<file path="src/rtl/uart_rx.sv">
`timescale 1ns/1ps
// 8N1 UART receiver: 16x oversampled, mid-bit sampling, LSB first, registered done strobe.
// Latency: 2 clk synchronizer + tick alignment; no backpressure, each byte is a 1-clk pulse.
module uart_rx #(
  parameter int NB_DATA  = 8,
  parameter int SB_TICK  = 16,
  parameter int OVERSAMP = 16
) (
  input  logic               clk,
  input  logic               i_reset,
  input  logic               i_tick,
  input  logic               i_rx,
  output logic [NB_DATA-1:0] o_data,
  output logic               o_rx_done,
  output logic               o_frame_err
);

  localparam int S_MAX = (OVERSAMP > SB_TICK) ? OVERSAMP : SB_TICK;
  localparam int SW    = $clog2(S_MAX);
  localparam int NW    = (NB_DATA > 1) ? $clog2(NB_DATA) : 1;

  localparam logic [SW-1:0] S_MID  = SW'(OVERSAMP/2 - 1);
  localparam logic [SW-1:0] S_BIT  = SW'(OVERSAMP - 1);
  localparam logic [SW-1:0] S_STOP = SW'(SB_TICK - 1);
  localparam logic [NW-1:0] N_LAST = NW'(NB_DATA - 1);

  typedef enum logic [1:0] {IDLE, START, DATA, STOP} state_t;

  state_t             r_state, w_state_next;
  logic [SW-1:0]      r_s, w_s_next;
  logic [NW-1:0]      r_n, w_n_next;
  logic [NB_DATA-1:0] r_b, w_b_next;
  logic               r_armed, w_armed_next;
  logic               r_sync1, r_rx_s;
  logic [NB_DATA-1:0] r_data, w_data_next;
  logic               r_rx_done, w_done_next;
  logic               r_frame_err, w_ferr_next;

  always_ff @(posedge clk) begin
    if (!i_reset) begin
      r_state     <= IDLE;
      r_s         <= '0;
      r_n         <= '0;
      r_b         <= '0;
      r_armed     <= 1'b1;
      r_sync1     <= 1'b1;
      r_rx_s      <= 1'b1;
      r_data      <= '0;
      r_rx_done   <= 1'b0;
      r_frame_err <= 1'b0;
    end else begin
      r_state     <= w_state_next;
      r_s         <= w_s_next;
      r_n         <= w_n_next;
      r_b         <= w_b_next;
      r_armed     <= w_armed_next;
      r_sync1     <= i_rx;
      r_rx_s      <= r_sync1;
      r_data      <= w_data_next;
      r_rx_done   <= w_done_next;
      r_frame_err <= w_ferr_next;
    end
  end

  always_comb begin
    w_state_next = r_state;
    w_s_next     = r_s;
    w_n_next     = r_n;
    w_b_next     = r_b;
    w_armed_next = r_armed;
    w_data_next  = r_data;
    w_done_next  = 1'b0;
    w_ferr_next  = r_frame_err;
    case (r_state)
      IDLE: begin
        if (r_rx_s) w_armed_next = 1'b1;
        // Start edge is taken without waiting for a tick; a coincident tick is not counted.
        if (r_armed && !r_rx_s) begin
          w_state_next = START;
          w_s_next     = '0;
        end
      end
      START: begin
        if (i_tick) begin
          if (r_s == S_MID) begin
            w_s_next = '0;
            if (!r_rx_s) begin
              w_state_next = DATA;
              w_n_next     = '0;
            end else begin
              w_state_next = IDLE;
            end
          end else begin
            w_s_next = r_s + SW'(1);
          end
        end
      end
      DATA: begin
        if (i_tick) begin
          if (r_s == S_BIT) begin
            w_s_next = '0;
            w_b_next = {r_rx_s, r_b[NB_DATA-1:1]};
            if (r_n == N_LAST) w_state_next = STOP;
            else               w_n_next     = r_n + NW'(1);
          end else begin
            w_s_next = r_s + SW'(1);
          end
        end
      end
      STOP: begin
        if (i_tick) begin
          if (r_s == S_STOP) begin
            w_state_next = IDLE;
            w_s_next     = '0;
            w_data_next  = r_b;
            w_ferr_next  = ~r_rx_s;
            w_done_next  = 1'b1;
            // A low stop bit disarms so a break cannot retrigger until the line idles high.
            if (!r_rx_s) w_armed_next = 1'b0;
          end else begin
            w_s_next = r_s + SW'(1);
          end
        end
      end
      default: w_state_next = IDLE;
    endcase
  end

  assign o_data      = r_data;
  assign o_rx_done   = r_rx_done;
  assign o_frame_err = r_frame_err;

endmodule

</file>
<file path="config.mk">
export PLATFORM = asap7
export DESIGN_NAME = uart_rx
export DESIGN_NICKNAME = d
export VERILOG_FILES = /design/src/rtl/uart_rx.sv
export SDC_FILE = /design/constraint.sdc
export NUM_CORES = 1
export LEC_CHECK = 0
export BUFFER_PORTS_ARGS = -buffer_cell BUFx2_ASAP7_75t_R
export CORE_UTILIZATION = 50
export CORNER = BC
export DETAILED_ROUTE_END_ITERATION = 6
export PLACE_DENSITY = 0.81
export SLEW_MARGIN = 0
export SYNTH_ARGS = -nofsm -noshare
export SYNTH_HDL_FRONTEND = slang
export SYNTH_SLANG_ARGS = --single-unit
</file>
<file path="constraint.sdc">
# times in ps, capacitances in fF
create_clock -name clk -period 190 [get_ports clk]
set_clock_uncertainty 10 [all_clocks]
set_input_delay 38 -clock clk [delete_from_list [all_inputs] [get_ports clk]]
set_output_delay 38 -clock clk [all_outputs]
set_load 2 [all_outputs]
</file>
<file path="asap7_excerpts/config.mk">
# From asap7/config.mk (excerpt)
# The design's config.mk overrides what is set with ?=.
export DONT_USE_CELLS          = *x1p*_ASAP7* *xp*_ASAP7*
export DONT_USE_CELLS          += SDF* ICG*
export PLACE_DENSITY ?= 0.60
export MIN_ROUTING_LAYER       ?= M2
export MIN_CLK_ROUTING_LAYER   ?= M4
export MAX_ROUTING_LAYER       ?= M7
</file>
<file path="asap7_excerpts/tech.lef">
# From asap7/lef/asap7_tech_1x_201209.lef (excerpt)
LAYER M2
  TYPE ROUTING ;
  DIRECTION HORIZONTAL ;
  WIDTH 0.018 ;
  PITCH 0.045 0.036 ;
END M2
LAYER M3
  TYPE ROUTING ;
  DIRECTION VERTICAL ;
  PITCH 0.036 ;
  WIDTH 0.018 ;
END M3
LAYER M4
  TYPE ROUTING ;
  DIRECTION HORIZONTAL ;
  PITCH 0.048 ;
  WIDTH 0.024 ;
END M4
LAYER M5
  TYPE ROUTING ;
  DIRECTION VERTICAL ;
  PITCH 0.048 ;
  WIDTH 0.024 ;
END M5
LAYER M6
  TYPE ROUTING ;
  DIRECTION HORIZONTAL ;
  PITCH 0.064 ;
  WIDTH 0.032 ;
END M6
LAYER M7
  TYPE ROUTING ;
  DIRECTION VERTICAL ;
  PITCH 0.064 ;
  WIDTH 0.032 ;
  TYPE ROUTING ;
  DIRECTION VERTICAL ;
END M7
# From asap7/lef/asap7sc7p5t_28_R_1x_220121a.lef (excerpt)
SITE asap7sc7p5t
  CLASS CORE ;
  SIZE 0.054 BY 0.270 ;
END asap7sc7p5t
</file>
<file path="asap7_excerpts/setRC.tcl">
# From asap7/setRC.tcl (excerpt)
# Resistance in kohm and capacitance in fF, per um of wire. Final timing uses extracted values instead.
set_layer_rc -layer M2 -resistance 4.62311E-02 -capacitance 1.84542E-01
set_layer_rc -layer M3 -resistance 3.63251E-02 -capacitance 1.53955E-01
set_layer_rc -layer M4 -resistance 2.03083E-02 -capacitance 1.89434E-01
set_layer_rc -layer M5 -resistance 1.93005E-02 -capacitance 1.71593E-01
set_layer_rc -layer M6 -resistance 1.18619E-02 -capacitance 1.76146E-01
set_layer_rc -layer M7 -resistance 1.25311E-02 -capacitance 1.47030E-01
set_wire_rc -signal -resistance 3.23151E-02 -capacitance 1.73323E-01
set_wire_rc -clock -resistance 5.13971E-02 -capacitance 1.44549E-01
</file>
<file path="asap7_excerpts/cells.lib">
/* An excerpt, not the whole library; the values are those that the flow read. Cells: for some kinds
   of gate, the type with the most instances after synthesis of run 1. Some cells of the worst setup
   path after synthesis of run 1 are included. Some of that path's arcs have their delay table, with
   only the index points near the path's slews and loads. Where several tables fit an arc's edges,
   the slowest sets its delay; tables that set no delay on this path are left out. The other tables
   are samples, cut to their first index points. Units and nominal conditions, the same in each
   file, are given once. Other cells, attributes and tables are omitted. */
/* asap7/lib/NLDM/asap7sc7p5t_INVBUF_RVT_FF_nldm_220122.lib.gz */
library (asap7sc7p5t_INVBUF_RVT_FF_nldm_211120) {
  delay_model : table_lookup;
  capacitive_load_unit (1,ff);
  leakage_power_unit : "1pW";
  time_unit : "1ps";
  voltage_unit : "1V";
  nom_temperature : 0;
  nom_voltage : 0.77;
  operating_conditions (PVT_0P77V_0C) {
    process : 1;
    temperature : 0;
    voltage : 0.77;
  }
  cell (INVx1_ASAP7_75t_R) {
    area : 0.04374;
    leakage_power () {
      value : 32.6162;
    }
    pin (Y) {
      direction : output;
      function : "!A";
      max_capacitance : 46.08;
    }
    pin (A) {
      direction : input;
      capacitance : 0.683716;
      rise_capacitance : 0.683678;
      fall_capacitance : 0.683716;
    }
  }
}
/* asap7/lib/NLDM/asap7sc7p5t_OA_RVT_FF_nldm_211120.lib.gz */
library (asap7sc7p5t_OA_RVT_FF_nldm_211120) {
  lu_table_template (delay_template_7x7_x1) {
    variable_1 : input_net_transition;
    variable_2 : total_output_net_capacitance;
  }
  cell (OA211x2_ASAP7_75t_R) {
    area : 0.11664;
    pin (Y) {
      direction : output;
      function : "(A1 * B * C) + (A2 * B * C)";
      max_capacitance : 92.16;
      timing () {
        related_pin : "B";
        timing_sense : positive_unate;
        timing_type : combinational;
        when : "(A1 * !A2 * C)";
        cell_rise (delay_template_7x7_x1) {
          index_1 ("5, 10");
          index_2 ("1.44, 2.88");
          values ( \
            "19.9853, 22.859", \
            "21.0047, 23.8775" \
          );
        }
      }
    }
    pin (A1) {
      direction : input;
      capacitance : 0.541166;
      rise_capacitance : 0.536639;
      fall_capacitance : 0.541166;
    }
    pin (A2) {
      direction : input;
      capacitance : 0.570419;
      rise_capacitance : 0.570067;
      fall_capacitance : 0.570419;
    }
    pin (B) {
      direction : input;
      capacitance : 0.437017;
      rise_capacitance : 0.437017;
      fall_capacitance : 0.430291;
    }
    pin (C) {
      direction : input;
      capacitance : 0.447261;
      rise_capacitance : 0.447261;
      fall_capacitance : 0.439142;
    }
  }
}
/* asap7/lib/NLDM/asap7sc7p5t_SIMPLE_RVT_FF_nldm_211120.lib.gz */
library (asap7sc7p5t_SIMPLE_RVT_FF_nldm_250407) {
  lu_table_template (delay_template_7x7) {
    variable_1 : input_net_transition;
    variable_2 : total_output_net_capacitance;
  }
  power_lut_template (power_template_7x7) {
    variable_1 : input_transition_time;
    variable_2 : total_output_net_capacitance;
  }
  cell (AND5x1_ASAP7_75t_R) {
    area : 0.11664;
    pin (Y) {
      direction : output;
      function : "(A * B * C * D * E)";
      max_capacitance : 368.64;
      timing () {
        related_pin : "E";
        timing_sense : positive_unate;
        timing_type : combinational;
        cell_rise (delay_template_7x7) {
          index_1 ("5, 10, 20");
          index_2 ("5.76, 11.52");
          values ( \
            "43.2578, 59.1709", \
            "43.8972, 59.8088", \
            "44.9093, 60.8201" \
          );
        }
      }
    }
    pin (A) {
      direction : input;
      capacitance : 0.565781;
      rise_capacitance : 0.563914;
      fall_capacitance : 0.565781;
    }
    pin (B) {
      direction : input;
      capacitance : 0.521039;
      rise_capacitance : 0.521039;
      fall_capacitance : 0.510908;
    }
    pin (C) {
      direction : input;
      capacitance : 0.519626;
      rise_capacitance : 0.519626;
      fall_capacitance : 0.508592;
    }
    pin (D) {
      direction : input;
      capacitance : 0.519304;
      rise_capacitance : 0.519304;
      fall_capacitance : 0.507665;
    }
    pin (E) {
      direction : input;
      capacitance : 0.560405;
      rise_capacitance : 0.560405;
      fall_capacitance : 0.547897;
    }
  }
  cell (NAND2x1_ASAP7_75t_R) {
    area : 0.08748;
    cell_leakage_power : 73.0228;
    leakage_power () {
      value : 73.0228;
    }
    pin (Y) {
      direction : output;
      function : "(!A) + (!B)";
      max_capacitance : 46.08;
      internal_power () {
        related_pin : "B";
        rise_power (power_template_7x7) {
          index_1 ("5, 10");
          index_2 ("0.72, 1.44, 2.88");
          values ( \
            "0.258992, 0.283162, 0.305277", \
            "0.236216, 0.257186, 0.281577" \
          );
        }
      }
    }
    pin (A) {
      direction : input;
      capacitance : 1.07898;
      rise_capacitance : 1.07898;
      fall_capacitance : 1.04531;
    }
    pin (B) {
      direction : input;
      capacitance : 1.08055;
      rise_capacitance : 1.07894;
      fall_capacitance : 1.08055;
    }
  }
  cell (XOR2x1_ASAP7_75t_R) {
    area : 0.17496;
    pin (Y) {
      direction : output;
      function : "(A * !B) + (!A * B)";
      max_capacitance : 46.08;
      timing () {
        related_pin : "A";
        timing_sense : positive_unate;
        timing_type : combinational;
        when : "!B";
        cell_rise (delay_template_7x7) {
          index_1 ("5, 10");
          index_2 ("0.72, 1.44");
          values ( \
            "12.8193, 14.9016", \
            "14.3299, 16.3972" \
          );
        }
      }
    }
    pin (A) {
      direction : input;
      capacitance : 1.70045;
      rise_capacitance : 1.70045;
      fall_capacitance : 1.6877;
    }
    pin (B) {
      direction : input;
      capacitance : 1.69692;
      rise_capacitance : 1.69692;
      fall_capacitance : 1.63552;
    }
  }
}
/* asap7/lib/NLDM/asap7sc7p5t_SEQ_RVT_FF_nldm_220123.lib */
library (asap7sc7p5t_SEQ_RVT_FF_nldm_220123) {
  lu_table_template (delay_template_7x7) {
    variable_1 : input_net_transition;
    variable_2 : total_output_net_capacitance;
  }
  power_lut_template (passive_power_template_7x1) {
    variable_1 : input_transition_time;
  }
  cell (DFFHQNx1_ASAP7_75t_R) {
    area : 0.2916;
    leakage_power () {
      value : 150.698;
    }
    pin (QN) {
      direction : output;
      function : "IQN";
      max_capacitance : 46.08;
      timing () {
        related_pin : "CLK";
        timing_sense : non_unate;
        timing_type : rising_edge;
        cell_rise (delay_template_7x7) {
          index_1 ("5, 10");
          index_2 ("0.72, 1.44, 2.88");
          values ( \
            "33.7549, 37.0862, 42.5329", \
            "35.3278, 38.6193, 44.0722" \
          );
        }
      }
    }
    pin (CLK) {
      direction : input;
      capacitance : 0.52201;
      rise_capacitance : 0.517449;
      fall_capacitance : 0.52201;
      internal_power () {
        when : "(!D * !QN)";
        fall_power (passive_power_template_7x1) {
          index_1 ("5, 10, 20");
          values ( \
            "0.729938, 0.724046, 0.718802" \
          );
        }
      }
    }
    pin (D) {
      direction : input;
      capacitance : 0.62135;
      rise_capacitance : 0.62135;
      fall_capacitance : 0.619256;
    }
    ff (IQN,IQNN) {
      clocked_on : "CLK";
      next_state : "!D";
    }
  }
}
</file>
* Use of the excerpt's cells after synthesis of run 1
** Instances and area
- INVx1 :: count 31, total area 1.356 µm²
- DFFHQNx1 :: count 30, total area 8.748 µm²
- NAND2x1 :: count 24, total area 2.100 µm²
- OA211x2 :: count 23, total area 2.683 µm²
- AND5x1 :: count 2, total area 0.233 µm²
- XOR2x1 :: count 1, total area 0.175 µm²
- types not in the excerpt (17) :: count 47, total area 4.578 µm²
- all cells :: count 158, total area 19.873 µm²

* Slew, load and delay along the worst setup path after synthesis of run 1
No wires, ideal clock.
** Start of the path
- Kind :: reg2reg
- Clock arrival at the launching flip-flop :: 0.0 ps
** Arcs
- DFFHQNx1 :: timing arc CLK->QN, edge in and out rise->rise, input transition 0.0 ps, load 1.33 fF, arc delay 35.1 ps, arrival at the output 35.1 ps
- BUFx6f :: timing arc A->Y, edge in and out rise->rise, input transition 16.7 ps, load 5.99 fF, arc delay 16.3 ps, arrival at the output 51.3 ps
- XOR2x1 :: timing arc A->Y, edge in and out rise->rise, input transition 9.6 ps, load 0.58 fF, arc delay 13.8 ps, arrival at the output 65.1 ps
- AND2x2 :: timing arc B->Y, edge in and out rise->rise, input transition 12.3 ps, load 1.01 fF, arc delay 15.9 ps, arrival at the output 81.0 ps
- OA211x2 :: timing arc B->Y, edge in and out rise->rise, input transition 7.5 ps, load 1.33 fF, arc delay 20.3 ps, arrival at the output 101.3 ps
- BUFx6f :: timing arc A->Y, edge in and out rise->rise, input transition 9.9 ps, load 5.27 fF, arc delay 14.1 ps, arrival at the output 115.4 ps
- AND5x1 :: timing arc E->Y, edge in and out rise->rise, input transition 8.6 ps, load 1.16 fF, arc delay 31.0 ps, arrival at the output 146.4 ps
- OA31x2 :: timing arc A3->Y, edge in and out rise->rise, input transition 15.0 ps, load 0.62 fF, arc delay 19.5 ps, arrival at the output 165.9 ps
** At the end point
- Arrival time :: 165.9 ps
- Data required time :: 164.9 ps
- Path slack :: -1.1 ps

==> results of run 1 <==
==> metrics by stage <==
step / setup slack (ps) / utilization [%]
floorplan: 1.055 / -
global placement: 6.180 / 58.73
detailed placement: 0.2918 / 58.73
CTS: 3.669 / 59.97
global route: 2.010 / 60.01
finish: 6.707 / 60.01
==> per-layer routing <==
metal  global-route usage [%]  up-vias  share of wire, %
M3                      12.03       64                50
M4                      2.622       14               7.9
M6                          0        0                 0
M1                          -      563                 -
M7                          0        -                 0
M2                      11.74      725                37
M5                      3.011        0               4.6
==> sequential cells by signal (all words and copies together) (netlist names) <==
signal       count
o_rx_done        1
r_n              3
r_s              4
r_sync1          1
o_frame_err      1
r_rx_s           1
r_armed          1
r_state          2
o_data           8
r_b              8
==> timing repair <==
item | 4_1_cts | 5_1_grt
endpoints found under the setup margin | 0 | 2
gates resized for setup | 0 | 1
hold buffers | 0 | 0
==> report_power, final <==
| part | switching (mW) | internal [mW] | total [mW] |
|---|---|---|---|
| clock network | 0.0760 | 0.0482 | 0.124 |
| logic | 0.0117 | 0.0101 | 0.0218 |
| registers | 0.00241 | 0.239 | 0.242 |
==> kinds of logic (layout without fill, tap and decap cells) <==
group / after synthesis / count (layout) / share of synthesized area, %
buffers and inverters: 42 / 66 / 11.74
DFF: 30 / 30 / 44.02
xor gates and xnor gates: 2 / 2 / 1.687
and+or+nand+nor: 50 / 50 / 23.04
AOI/OAI and AO/OA: 34 / 34 / 19.52
==> cell type report <==
class                           count  area (µm²)
Timing Repair Buffer               28       2.377
Sequential cell                    30       8.763
Multi-Input combinational cell     86       8.967
Inverter                           32       1.414
Clock buffer                        6      0.4811
Fill cell                         204       15.56
Tap cell                           46       1.341
==> placed cells by master (no fill, tap or decap) <==
cell / netlist / layout
INVx2: 1 / 1
AOI21x1: 1 / 1
AND2x2: 2 / 2
BUFx6f: 2 / 2
OR3x1: 4 / 4
NOR2x1: 3 / 3
OA21x2: 5 / 5
AND5x2: 0 / 1
BUFx2: 5 / 18
BUFx3: 3 / 13
DFFHQNx1: 30 / 29
AO21x1: 4 / 4
AND5x1: 2 / 1
NOR3x1: 1 / 1
XOR2x2: 1 / 1
BUFx4f: 0 / 1
AND3x1: 9 / 9
OR4x1: 3 / 3
AND4x2: 1 / 1
OR2x2: 1 / 1
INVx1: 31 / 31
NAND2x1: 24 / 24
OA211x2: 23 / 23
OA31x2: 1 / 1
DFFHQNx2: 0 / 1
XOR2x1: 1 / 1
==> worst max-delay path, delay by kind of cell, from the launching register on <==
kind | cells | cell delay, ps
buffers and inverters | 1 | 19
AND/OR/NAND/NOR | 2 | 51
AO/OA/AOI/OAI | 2 | 42
flip-flops | 1 | 54
==> worst max-delay path by stage <==
stage                     slack [ps]  depth (start not counted)      to       start
final                              7                          5  r_n[2]  r_state[0]
after detailed placement         0.3                          5  r_n[2]  r_state[0]
after global routing               2                          5  r_n[2]  r_state[0]
after global placement             6                          5  r_n[2]  r_state[0]
after CTS                          4                          5  r_n[2]  r_state[0]
after floorplan                    1                          7  r_b[7]      r_s[0]
==> metrics.txt, run 1 <==
Hold Path Depth=2; # diodes=0; Hold Vio Cnt, Final=0; Post-CTS Setup Inserts=0; core area=roughly 40 µm²; WL final=304 µm; Worst path max stage delay=around 54 ps; top cells by count, synth=INVx1, DFFHQNx1, NAND2x1, OA211x2, AND3x1; top-level port count=14; WL M4=24 µm; clock period minus worst slack=~180 ps; DRT Pass-1 Iters=4; largest net degree at the start of global routing=30; run status=finished, final reports clean; share of the synthesized area in the top cell type=between 40 and 50%; H-tree levels=2; CP Class=register to register; Antenna Nets Post-Route=0; RR Endpoint=r_n[2]; dpl cells=222; Synth Register Bits=30; Hold Path Sink=r_sync1; pwr dens=about 17000 mW/mm²; Peak Freq=5456 MHz; via count=1366; Placer Congestion=0.4806; area delta synth->final=17.46%; clk sinks=30; most frequent cell after synthesis=INVx1; slew margin rel.=80.02%; CP startpoint kind=register; share of layout cells above drive strength 1=39.01%; Worst Hold Launch=i_rx; Port Buffers=13; Worst EP arrival=just over 200 ps; Post-Layout Inst Area=between 20 and 25 µm²; gr usage total=under 10%; Crit. End Element=register; vias in the first global route=1336; DR vias/cell=roughly 6; critical-path cell list=INVx1 -> AND3x1 -> OA211x2 -> AND5x2 -> OA31x2; Area contributors post-synth=DFFHQNx1, OA211x2, NAND2x1; drt wl/cell=1.333 µm; CTS tree=built; Main synth FF type=DFFHQNx1; Fin Setup TNS=0 ps; Skew-Pair Late Insertion Delay=between 30 and 40 ps; post-synthesis cell area=~20 µm²; first-pass GRT wire length=530 µm; DR DRC count=0; YS warnings=1; nets=approximately 190; Synth area leader=DFFHQNx1; Leak Pwr=between 15 and 20 nW; CP Max Fanout=6; worst-margin pin slew=between 60 and 70 ps; CTS Buffer Depth=2; peak supply drop=4678 µV; CP max stage cell=DFFHQNx2; placed cell area=between 20 and 25 µm²; worst min-delay path class=input pin to register; starting density of the core=roughly 51%; reg2reg start=r_state[0]; syn_area_per_cell=0.1258 µm²; GRT overflow=0; worst r2r path cells=5; worst hold slack=between 4 and 5 ps; Cells after Synth=approximately 160; row cnt=23; Root Buffer=BUFx2; Die W=slightly above 8 µm; chip height=about 8.3 µm; dpl hpwl=~210 µm; Slew Viols, Final=0; TritonCTS Buffers=5; ys async rst share=0%; R2R Setup Slk=around 6.7 ps; CP required=209 ps; sequential element share of the synthesized area=between 40% and 50%; fin cells=approximately 230; total power=a little under 0.4 mW; Net Count, Synth=162; CTS clk-pin slew, worst paths=between 15 and 20 ps; routed wire length on M3=152 µm; Synth cell types=23; Die ar.=between 60 and 70 µm²; RSZ-0062 raised after global routing=no; Setup Viol. Count Final=0; Max-Cap Viols=0; routed length on M2=about 110 µm; initial drt markers=34; period utilization=96.47%
Note: power is estimated with default switching activity, not from simulation.
==> run 2: changes to the inputs <==
--- a/config.mk
+++ b/config.mk
@@ -6,6 +6,7 @@
 export NUM_CORES = 1
 export LEC_CHECK = 0
 export BUFFER_PORTS_ARGS = -buffer_cell BUFx2_ASAP7_75t_R
+export CORE_ASPECT_RATIO = 0.8
 export CORE_UTILIZATION = 50
 export CORNER = BC
 export DETAILED_ROUTE_END_ITERATION = 6
==> metrics.txt, run 2 (synthesis results as in run 1) <==
run status=finished, final reports clean; Antenna Nets Post-Route=0; drt wl/cell=between 1 and 1.5 µm; core area=37.91 µm²; Port Buffers=13; critical-path cell list=XOR2x1 -> AND2x2 -> OA211x2 -> BUFx6f -> NOR2x1 -> OA31x2; Peak Freq=between 5000 and 6000 MHz; DR DRC count=0; most frequent cells in the layout=INVx1, DFFHQNx1, NAND2x1, OA211x2, BUFx2; CP Class=register to register; Post-CTS Setup Inserts=0; period utilization=a little under 100%; Die ar.=~70 µm²; area delta synth->final=20.61%; clk sinks=30; GRT overflow=0; starting density of the core=between 50 and 60%; Fin Setup TNS=0 ps; CP Max Fanout=6; most common cell after layout, fill and taps aside=INVx1; initial drt markers=33; gr usage total=about 5.7%; CTS-repair resized insts=0; total of fill cells in the finished design=between 150 and 200; row cnt=20; Hold Path Depth=2; Crit. End Element=register; Slew Viols, Final=0; CTS Buffer Depth=2; TritonCTS Buffers=5; nets=roughly 190; vias in the first global route=1252; CP max stage cell=DFFHQNx2; via count=approximately 1400; worst min-delay path class=input pin to register; RSZ-0062 raised after global routing=no; peak supply drop=approximately 6300 µV; H-tree levels=2; clock period minus worst slack=around 180 ps; Die W=9.048 µm; placed cell area=22.82 µm²; largest net degree at the start of global routing=30; WL final=between 200 and 300 µm; slew margin rel.=roughly four fifths; dpl hpwl=between 200 and 250 µm; Post-Layout Inst Area=around 24 µm²; DRT Pass-1 Iters=4; Worst EP arrival=a little over 200 ps; Max-Cap Viols=0; top-level port count=14; worst r2r path cells=6; Root Buffer=BUFx2; Worst path max stage delay=roughly 55 ps; CP startpoint kind=register; share of layout cells above drive strength 1=40.00%; CTS tree=built; first-pass GRT wire length=513 µm; DR vias/cell=6.009; CTS clk-pin slew, worst paths=25 ps; worst-margin pin slew=roughly 66 ps; Setup Viol. Count Final=0; pwr dens=approximately 21000 mW/mm²; Leak Pwr=16.49 nW; Hold Vio Cnt, Final=0; Placer Congestion=around 0.49; CP required=approximately 210 ps; chip height=approximately 7.6 µm; cts hold-fix bufs=0; # diodes=0; Skew-Pair Late Insertion Delay=about 37 ps
## run 2: changes by cell type in the layout (fill, tap and decap cells not counted), sizes merged
cell / before / now
INV: 32 / 33
BUF: 34 / 36
## run 2: where the power goes
group / leakage (nW) / switching, mW / total (mW) / internal [mW]
Sequential: 4.89 / 0.00239 / 0.241 / 0.239
Clock: 0.984 / 0.0941 / 0.239 / 0.145
Combinational: 10.6 / 0.0117 / 0.0226 / 0.0109
Total: 16.5 / 0.108 / 0.503 / 0.395
## run 2: final cells by class
| cell class | count | area (µm²) | area share [%] |
|---|---|---|---|
| multi-input combinational | 86 | 8.967 | 37.41 |
| sequential | 30 | 8.763 | 36.56 |
| timing repair buffer | 29 | 2.522 | 10.52 |
| inverter | 32 | 1.414 | 5.900 |
| tap | 40 | 1.166 | 4.866 |
| clock buffer | 7 | 1.035 | 4.319 |
| clock inverter | 1 | 0.1021 | 0.4258 |
## run 2: worst max-delay path, delay by kind of cell, from the launching register on
family	cells	cell delay, ps
xor gates and xnor gates	1	21
buffers and inverters	1	16
AOI/OAI and AO/OA	2	50
DFF	1	55
and+or+nand+nor	2	23
## run 2: path summary, 6_finish.rpt
check / start / end / slack [ps]
min reg2reg: r_sync1 / r_rx_s / 21
min: i_rx / r_sync1 / 2
max reg2reg: r_state[0] / r_n[2] / 6
max: r_state[0] / r_n[2] / 6
## run 2: stage by stage
| stage | std cells | setup slack [ps] | total power [mW] | hold slack, ps | utilization [%] |
|---|---|---|---|---|---|
| after floorplan | 158 | 1.055 | 0.2676 | 20.38 | - |
| after global placement | 217 | 5.703 | 0.2728 | 20.52 | 60.19 |
| after detailed placement | 217 | 3.532 | 0.2731 | 20.93 | 60.19 |
| after CTS | 225 | 4.739 | 0.5039 | 1.010 | 63.19 |
| after global routing | 225 | 1.172 | 0.5132 | 0.02702 | 63.23 |
| final | 225 | 6.108 | 0.5028 | 1.702 | 63.23 |
## run 2: routing by layer
layer,wire [µm],GRT usage (%)
M2,130,13.72
M3,134,10.18
M4,16,2.143
M5,11,2.390
M6,0,0
M7,0,0
==> run 3: changes to the inputs <==
--- a/config.mk
+++ b/config.mk
@@ -11,6 +11,8 @@
 export CORNER = BC
 export DETAILED_ROUTE_END_ITERATION = 6
 export PLACE_DENSITY = 0.81
+export SETUP_SLACK_MARGIN = 40.0
+export SKIP_CTS_REPAIR_TIMING = 1
 export SLEW_MARGIN = 0
 export SYNTH_ARGS = -nofsm -noshare
 export SYNTH_HDL_FRONTEND = slang
==> metrics.txt, run 3 (synthesis results as in run 1) <==
# diodes=0; vias in the first global route=1321; Placer Congestion=about 0.48; dpl hpwl=232.2 µm; Worst EP arrival=around 200 ps; fin cells=about 240; Port Buffers=13; drt wl/cell=1.481 µm; H-tree levels=2; CP Max Fanout=6; most frequent cells in the layout=INVx1, BUFx3, DFFHQNx1, NAND2x1, OA211x2; setup ws final=around 12 ps; Fin Setup TNS=0 ps; DR DRC count=0; via count=1437; DRT Pass-1 Iters=2; Crit. End Element=register; GRT Max-Usage Layer=M2; clock period minus worst slack=178.1 ps; row cnt=20; GR Util M4=under 10%; Setup Viol. Count Final=0; TritonCTS Buffers=5; Root Buffer=BUFx2; top-level port count=14; Post-Place Worst Slack=-0.2104 ps; Slew Viols, Final=0; pwr dens=17600 mW/mm²; Peak Freq=5614 MHz; routed wire length on M3=180 µm; Max-Cap Viols=0; DR vias/cell=between 6 and 7; first-pass GRT wire length=~530 µm; initial drt markers=22; total of fill cells in the finished design=around 190; GRT overflow=0; clk sinks=30; Leak Pwr=18.46 nW; period utilization=93.75%; slew margin rel.=approximately four fifths; core area=between 30 and 40 µm²; run status=finished, final reports clean; gr usage total=around 6%; starting density of the core=a little over half; CP startpoint kind=register; CTS Buffer Depth=2; area delta synth->final=24.80%; grt M3 use=about an eighth; worst min-delay path class=input pin to register; WL final=348 µm; dpl cells=approximately 210; most common cell after layout, fill and taps aside=INVx1; Antenna Nets Post-Route=0; nets=198; fin util=between 60% and 70%; Die W=around 9 µm; routed length on M2=around 130 µm; CP Class=register to register; chip height=between 7 and 8 µm; worst-margin pin slew=approximately 64 ps; CTS clk-pin slew, worst paths=about 21 ps; worst hold slack=approximately 3.5 ps; CTS tree=built; Die ar.=about 70 µm²; share of layout cells above drive strength 1=between 40% and 50%; CP required=roughly 210 ps; Skew-Pair Late Insertion Delay=36 ps; peak supply drop=between 4000 and 5000 µV; RSZ-0062 raised after global routing=yes; WL M4=a little under 30 µm; largest net degree at the start of global routing=30; Hold Vio Cnt, Final=0; M2 Track Usage GR=roughly 13%
run 3: changes by cell type in the layout (fill, tap and decap cells not counted), sizes merged:
cell  before  now
BUF       36   47
INV       33   32
run 3: layout make-up:
type | instances | area (µm²) | area share, %
Clock buffer | 8 | 0.7873 | 3.175
Inverter | 32 | 1.414 | 5.703
Sequential cell | 30 | 8.777 | 35.39
Multi-Input combinational cell | 86 | 9.025 | 36.39
Tap cell | 40 | 1.166 | 4.703
Timing Repair Buffer | 39 | 3.630 | 14.64
run 3: routing by layer:
metal	share of wire, %	up-vias
M1	-	588
M2	36	770
M3	52	65
M4	8.3	14
M5	3.4	0
M6	0	0
M7	0	-
run 3: metrics by stage:
step,power (mW),instance area (µm²)
6_report,0.4365,24.80
5_1_grt,0.4456,24.80
4_1_cts,0.4349,23.11
3_5_place_dp,0.2717,22.32
3_3_place_gp,0.2711,22.32
2_1_floorplan,0.2677,20.25
run 3: power breakdown:
part	leakage (nW)	internal [mW]	switching, mW
Sequential	4.93	0.239	0.00244
Combinational	12.9	0.0111	0.0124
Clock	0.576	0.0899	0.0818
Total	18.5	0.340	0.0966
run 3: worst max-delay path: stages (launching register included):
cell and delay, ps:
DFFHQNx2 53, XOR2x1 18, AND2x2 16, OA211x2 29, AND5x2 27, OA31x2 19
run 3: worst paths after layout:
path	cells after the start	startpoint	slack, ps	end
worst min-delay path	2	i_rx	3	r_sync1
worst max-delay path	5	r_state[0]	12	r_n[2]
worst max register to register	5	r_state[0]	12	r_n[2]
worst min register to register	1	r_sync1	19	r_rx_s
